$ cat src/rtl/flag_unit.sv
// flag_unit: condition-flag register {Z,V,N} with update masking by opcode,
// an optional combinational bypass, and a two-state hazard FSM that stalls
// IF/ID for one cycle when a branch in ID needs flags still being produced
// in EX. A saturating counter tracks the number of hazard stall cycles.
module flag_unit #(
  parameter int BYPASS = 0,
  parameter int CNT_W  = 8
) (
  input  logic             clk,
  input  logic             rst,
  input  logic             ex_valid,
  input  logic [3:0]       ex_opcode,
  input  logic [15:0]      ex_result,
  input  logic             ex_ovfl,
  input  logic             ex_flush,
  input  logic             ex_hold,
  input  logic             id_branch,
  output logic [2:0]       FLAG,
  output logic             flag_stall,
  output logic [CNT_W-1:0] stall_cnt
);

  localparam logic [3:0] OP_ADD = 4'b0000;
  localparam logic [3:0] OP_SUB = 4'b0001;
  localparam logic [3:0] OP_XOR = 4'b0010;
  localparam logic [3:0] OP_SLL = 4'b0100;
  localparam logic [3:0] OP_SRA = 4'b0101;
  localparam logic [3:0] OP_ROR = 4'b0110;

  typedef enum logic {IDLE, WAIT} state_t;

  // Which of {Z,V,N} an opcode is allowed to write.
  function automatic logic [2:0] flag_mask(input logic [3:0] op);
    case (op)
      OP_ADD, OP_SUB:                 flag_mask = 3'b111;
      OP_XOR, OP_SLL, OP_SRA, OP_ROR: flag_mask = 3'b100;
      default:                        flag_mask = 3'b000;
    endcase
  endfunction

  // Increment that sticks at all-ones instead of wrapping.
  function automatic logic [CNT_W-1:0] sat_inc(input logic [CNT_W-1:0] c);
    if (&c) sat_inc = c;
    else    sat_inc = c + 1'b1;
  endfunction

  logic [2:0]       flag_p1;
  logic [2:0]       mask_p0;
  logic [2:0]       nxt_p0;
  logic [2:0]       merged_p0;
  logic             pend_p0;
  logic             upd_p0;
  logic             hazard;
  state_t           state;
  logic [CNT_W-1:0] cnt_q;

  // EX stage: decode mask, form next flags and merge with the stored flags.
  always_comb begin
    mask_p0   = flag_mask(ex_opcode);
    nxt_p0    = {(ex_result == 16'h0000), ex_ovfl, ex_result[15]};
    merged_p0 = (mask_p0 & nxt_p0) | (~mask_p0 & flag_p1);
    pend_p0   = ex_valid & ~ex_flush & (mask_p0 != 3'b000);
    upd_p0    = pend_p0 & ~ex_hold;
  end

  // Flag register; reset wins over any update, including one left pending.
  always_ff @(posedge clk) begin
    if (rst)         flag_p1 <= 3'b000;
    else if (upd_p0) flag_p1 <= merged_p0;
  end

  // Bypass mode forwards the in-flight flags; registered mode shows storage.
  always_comb begin
    FLAG = flag_p1;
    if ((BYPASS != 0) && pend_p0) FLAG = merged_p0;
  end

  // A branch in ID meeting a flag producer in EX stalls while in IDLE only;
  // WAIT never stalls, so each branch costs at most one stall per producer.
  always_comb begin
    hazard     = (BYPASS == 0) && (state == IDLE) && id_branch && pend_p0;
    flag_stall = hazard && !rst;
  end

  // Hazard FSM: leave IDLE once the producer actually writes (hold dropped).
  always_ff @(posedge clk) begin
    if (rst) begin
      state <= IDLE;
    end else begin
      case (state)
        IDLE:    if (hazard && !ex_hold) state <= WAIT;
        WAIT:    state <= IDLE;
        default: state <= IDLE;
      endcase
    end
  end

  // Saturating count of cycles spent stalling on a flag hazard.
  always_ff @(posedge clk) begin
    if (rst)             cnt_q <= '0;
    else if (flag_stall) cnt_q <= sat_inc(cnt_q);
  end

  assign stall_cnt = cnt_q;

endmodule

$ cat config.mk
export PLATFORM = ihp-sg13g2
export DESIGN_NAME = flag_unit
export DESIGN_NICKNAME = d
export VERILOG_FILES = /design/src/rtl/flag_unit.sv
export SDC_FILE = /design/constraint.sdc
export NUM_CORES = 1
export LEC_CHECK = 0
export BUFFER_PORTS_ARGS = -buffer_cell sg13g2_buf_2
export CAP_MARGIN = 5
export CORE_AREA = 20 20 83 86
export CTS_CLUSTER_DIAMETER = 60
export DETAILED_ROUTE_END_ITERATION = 6
export DIE_AREA = 0 0 103 106
export MAX_ROUTING_LAYER = Metal4
export PLACE_DENSITY = 0.66
export SYNTH_ARGS = -nofsm -noshare
export SYNTH_HDL_FRONTEND = slang
export SYNTH_SLANG_ARGS = --single-unit
$ cat constraint.sdc
create_clock -name clk -period 3.1 [get_ports clk]
set_input_delay 0.93 -clock clk [delete_from_list [all_inputs] [get_ports clk]]
set_output_delay 0.93 -clock clk [all_outputs]
set_load 0.005 [all_outputs]
==> results_dict.tcl, run 1 <==
set metrics [dict create \
    status "finished, final reports clean" \
    cp.arrival_ns 1.59 \
    synth_top_area_share 0.446 \
    place_hpwl_um 2510 \
    slew_violations 0 \
    tap_cells 0 \
    path_common_cell "buf_2" \
    nFillCells 236 \
    rsz0062_at_grt "no" \
    layout-drive-gt1-share 0.328 \
    setup_viol 0 \
    layout_min_cycle_time_ns 2.52 \
    antenna_found_initial 0 \
    worstMarginPinSlew_ns 0.225 \
    power_density_nw_per_um2 160 \
    p_total_mw 0.278 \
    clk_latency_ns 0.16 \
    routedWlPerCell_um 21.3 \
    cp-start-kind "input pin" \
    path_cells "buf_2 -> nor2b_2 -> nand4_1 -> buf_1 -> inv_1 -> buf_2" \
    drtIter0Drc 25 \
    ys_top_cells_by_area "dfrbpq_1 45%, mux2_1 9.6%, nor2_1 6.1%" \
    multi_input_area_um2 650 \
    min-delay-start "FLAG[2]" \
    yosysSeqAreaShare 0.446 \
    nets 163 \
    yosysWarnings 1 \
    initial_utilization 0.349 \
    cp-startpoint "ex_valid" \
    synth_top_cell_by_area "dfrbpq_1" \
    gp_congestion 0.702 \
    clk_path_buf_depth 2 \
    path_max_fanout 7 \
    cts_tree "done" \
    critical_path_class "in -> out" \
    viasPerCell 5.04 \
    maxCapViolCount 0 \
    finalHoldViolCount 0 \
    netlist_top_cells_count "12 x dfrbpq_1, 11 x nor2_1, 8 x nor2b_1, 7 x mux2_1" \
    grt_pass1_wl_um 4260 \
    ff_latch_area_um2 588 \
    max_freq_mhz 397 \
    clockRootBuffer "buf_2" \
    ctsHoldBuffers 0 \
    first_pass_iters 4 \
    place_area_um2 1720 \
    fin_skew_ns 0.000750 \
    p_leak_nw 133 \
    vias 675 \
    synth_area_per_cell_um2 16.1 \
    required_ns 2.17 \
    cp-end-kind "output port" \
    ys_ff_latch 12 \
    grt_overflow 0 \
    crit_slowest_cell "buf_1" \
    yosysUniqueCellTypes 24 \
    grt_pass1_vias 689 \
    postCtsSetupBuffers 0 \
    ant_nets 0 \
    track_usage 0.0510 \
    cp_top_family "buffers and inverters" \
    h-tree-depth 1 \
    placementRows 16 \
    synthCells 82 \
    core_area_um2 3770 \
    synth_area_um2 1320 \
    cts_resized 0 \
    fp.dieH_um 106 \
    ir_drop_uv 904 \
    buffer_ports.inserted 38 \
    yosysMostFrequentCell "dfrbpq_1" \
    hold_slack_ns 0.303 \
    timing.slew.headroom 0.910 \
    antenna_cells 0 \
    routed_wl_um 2850 \
    die_x_um 103 \
    path_buf_inv 4 \
    clk_pin_slew_ns 0.06 \
    max_stage_delay_ns 0.15 \
    period_share 0.812 \
    syn_to_final_growth_pct 32.5 \
    die_area_um2 10900 \
    drv_fanout 0 \
    hold_class "reg -> reg" \
    grt_max_degree 9 \
    cts_made_buffers 3 \
    clkSinkCount 12 \
    ys_dominant_reg_cell "dfrbpq_1" \
    io_pins 39 \
    drc 0 \
    final_cell_area_um2 1750 \
    setup_tns_ns 0 \
    rr_startpoint "stall_cnt[0]" \
]
==> per-layer routing <==
layer	routed length, um	vias up	track usage
Metal1	-	389	-
Metal2	1690	280	0.0998
Metal3	1150	6	0.0527
Metal4	15	0	0
Metal5	0	-	-
==> through the flow <==
step	setup slack, ns	instances	utilization
global placement	0.617	131	0.455
global route	0.503	134	0.463
CTS	0.586	134	0.463
detailed placement	0.588	131	0.455
floorplan	0.846	93	-
finish	0.584	134	0.463
==> cells in the final DEF (no fill, tap or decap) <==
master	netlist	routed
nor4_2	1	1
mux2_1	7	7
nand3b_1	1	1
and2_1	1	1
nand3_1	2	2
or3_1	1	1
nor4_1	3	3
inv_1	5	5
nor2_1	11	11
and4_1	2	2
nor2b_2	1	1
nor2b_1	8	8
tiehi	1	12
dfrbpq_1	12	12
buf_2	0	41
or4_1	1	1
nor3_2	1	1
o21ai_1	2	2
buf_1	1	3
a21oi_1	4	4
nor3_1	5	5
nand4_1	5	5
nand2_1	5	5
==> kinds of logic (layout without fill, tap and decap cells) <==
family | count (synthesis) | count (layout) | synth area share
AOI/OAI and AO/OA | 6 | 6 | 0.0413
buffers and inverters | 8 | 49 | 0.0551
DFF | 12 | 12 | 0.446
muxes | 7 | 7 | 0.0964
other | 1 | 12 | 0.00551
and+or+nand+nor | 48 | 48 | 0.355
==> state kept, by name, summed over array words and instances (netlist names) <==
register / flops
FLAG: 3
stall_cnt: 8
state: 1
==> worst reg2reg max path, stage by stage (launching register included) <==
cell and delay (ns):
dfrbpq_1 0.25, nand4_1 0.17, nor3_2 0.25, nor3_1 0.10
mux2_1 0.14
==> worst paths after layout <==
check / end / depth (start not counted) / slack (ns)
worst max-delay path: flag_stall / 6 / 0.58
worst min-delay path: FLAG[2] / 2 / 0.30
worst max register to register: stall_cnt[1] / 4 / 2.08
worst min register to register: FLAG[2] / 2 / 0.30
==> where the power goes <==
part	internal, mW	switching [mW]
sequential	0.208	0.000303
clock	0.0194	0.0293
combinational	0.0119	0.00940
total	0.239	0.0390
==> final cells by class <==
cell class	count	share of cell area
multi-input cells	61	0.372
inverters	5	0.0156
flip-flops and latches	12	0.337
tie cells	12	0.0499
repair buffers	41	0.210
clock buffers	3	0.0156
(Power assumes the default switching activity.)
==> inputs of run 2 (changes only) <==
- PLACE_DENSITY: 0.66 -> 0.69
- clock period: 3.1 -> 2.3 ns (I/O delays scaled with it)
==> results_dict.tcl, run 2 (synthesized netlist as in run 1, its figures left out) <==
set metrics [dict create \
    status "finished, final reports clean" \
    placementRows 16 \
    place_hpwl_um 2600 \
    clockRootBuffer "buf_2" \
    routedWlPerCell_um 22.3 \
    viasPerCell 5.04 \
    clk_latency_ns 0.17 \
    ant_nets 0 \
    grt_max_degree 8 \
    final_cell_area_um2 1750 \
    clk_pin_slew_ns 0.07 \
    antenna_found_initial 0 \
    worstMarginPinSlew_ns 0.217 \
    layout_min_cycle_time_ns 1.93 \
    fin_skew_ns 0.00382 \
    ir_drop_uv 1100 \
    layout-drive-gt1-share 0.328 \
    hold_class "reg -> reg" \
    cts_resized 0 \
    initial_utilization 0.349 \
    power_density_nw_per_um2 216 \
    first_pass_iters 4 \
    maxCapViolCount 0 \
    slew_violations 0 \
    grt_pass1_wl_um 4580 \
    ctsHoldBuffers 0 \
    fp.dieH_um 106 \
    p_total_mw 0.376 \
    max_freq_mhz 519 \
    h-tree-depth 1 \
    use_metal2 0.0855 \
    place_area_um2 1720 \
    cts_made_buffers 3 \
    busiest_layer "Metal2" \
    cp-end-kind "output port" \
    grt_util_metal4 0.000460 \
    timing.slew.headroom 0.914 \
    setup_tns_ns 0 \
    drtIter0Drc 17 \
    die_area_um2 10900 \
    period_share 0.838 \
    preCtsSetupSlack_ns 0.384 \
    drc 0 \
    tap_cells 0 \
    path_max_fanout 4 \
    metal3_usage 0.0727 \
    drv_fanout 0 \
    track_usage 0.0552 \
    grt_pass1_vias 756 \
    core_area_um2 3770 \
    largest_reg_flops 8 \
    rsz0062_at_grt "no" \
    antenna_cells 0 \
    die_x_um 103 \
    vias 676 \
    gp_congestion 0.823 \
    required_ns 1.61 \
    buffer_ports.inserted 38 \
    cts_tree "done" \
    clk_path_buf_depth 2 \
    critical_path_class "in -> out" \
    p_leak_nw 130 \
    cp.arrival_ns 1.24 \
    clkSinkCount 12 \
    setup_ws_ns 0.373 \
    postCtsSetupBuffers 0 \
    layout_common_cells "41 x buf_2, 12 x dfrbpq_1, 12 x tiehi, 11 x nor2_1, 8 x nor2b_1" \
    nets 163 \
    grt_overflow 0 \
    setup_viol 0 \
    finalHoldViolCount 0 \
    final_common_cell "buf_2" \
    syn_to_final_growth_pct 32.5 \
    routed_wl_um 2990 \
    io_pins 39 \
    cp-start-kind "input pin" \
]
-- run 2: per-stage QoR --
| stage | utilization | hold slack [ns] | cells |
|---|---|---|---|
| final | 0.463 | 0.326 | 134 |
| after global routing | 0.463 | 0.373 | 134 |
| after CTS | 0.463 | 0.335 | 134 |
| after detailed placement | 0.455 | 0.313 | 131 |
| after global placement | 0.455 | 0.293 | 131 |
| after floorplan | - | 0.283 | 93 |
-- run 2: final timing paths --
path             from      endpoint  slack, ns  cells after the start
max reg2reg     state  stall_cnt[3]       1.27                      5
max          ex_valid    flag_stall       0.37                      5
min           FLAG[2]       FLAG[2]       0.33                      2
min reg2reg   FLAG[2]       FLAG[2]       0.33                      2
-- run 2: final cells by class --
class / count / area (um2)
Inverter: 5 / 27.2
Tie cell: 12 / 87.1
Multi-Input combinational cell: 61 / 650
Clock buffer: 3 / 27.2
Sequential cell: 12 / 588
Timing Repair Buffer: 41 / 367
Fill cell: 249 / 2030
-- run 2: power breakdown --
part           internal, mW  switching (mW)
logic                0.0160          0.0132
clock network        0.0261          0.0401
registers             0.280        0.000423
total                 0.323          0.0537
-- run 2: critical path, stage by stage --
cell and delay (ns):
buf_2 0.05, nor2b_2 0.12, nand4_1 0.16, inv_1 0.10
buf_2 0.10
-- run 2: routing by layer --
metal / vias to the layer above / wire [um]
Metal1: 388 / -
Metal4: 0 / 45
Metal5: - / 0
Metal2: 282 / 1350
Metal3: 6 / 1590
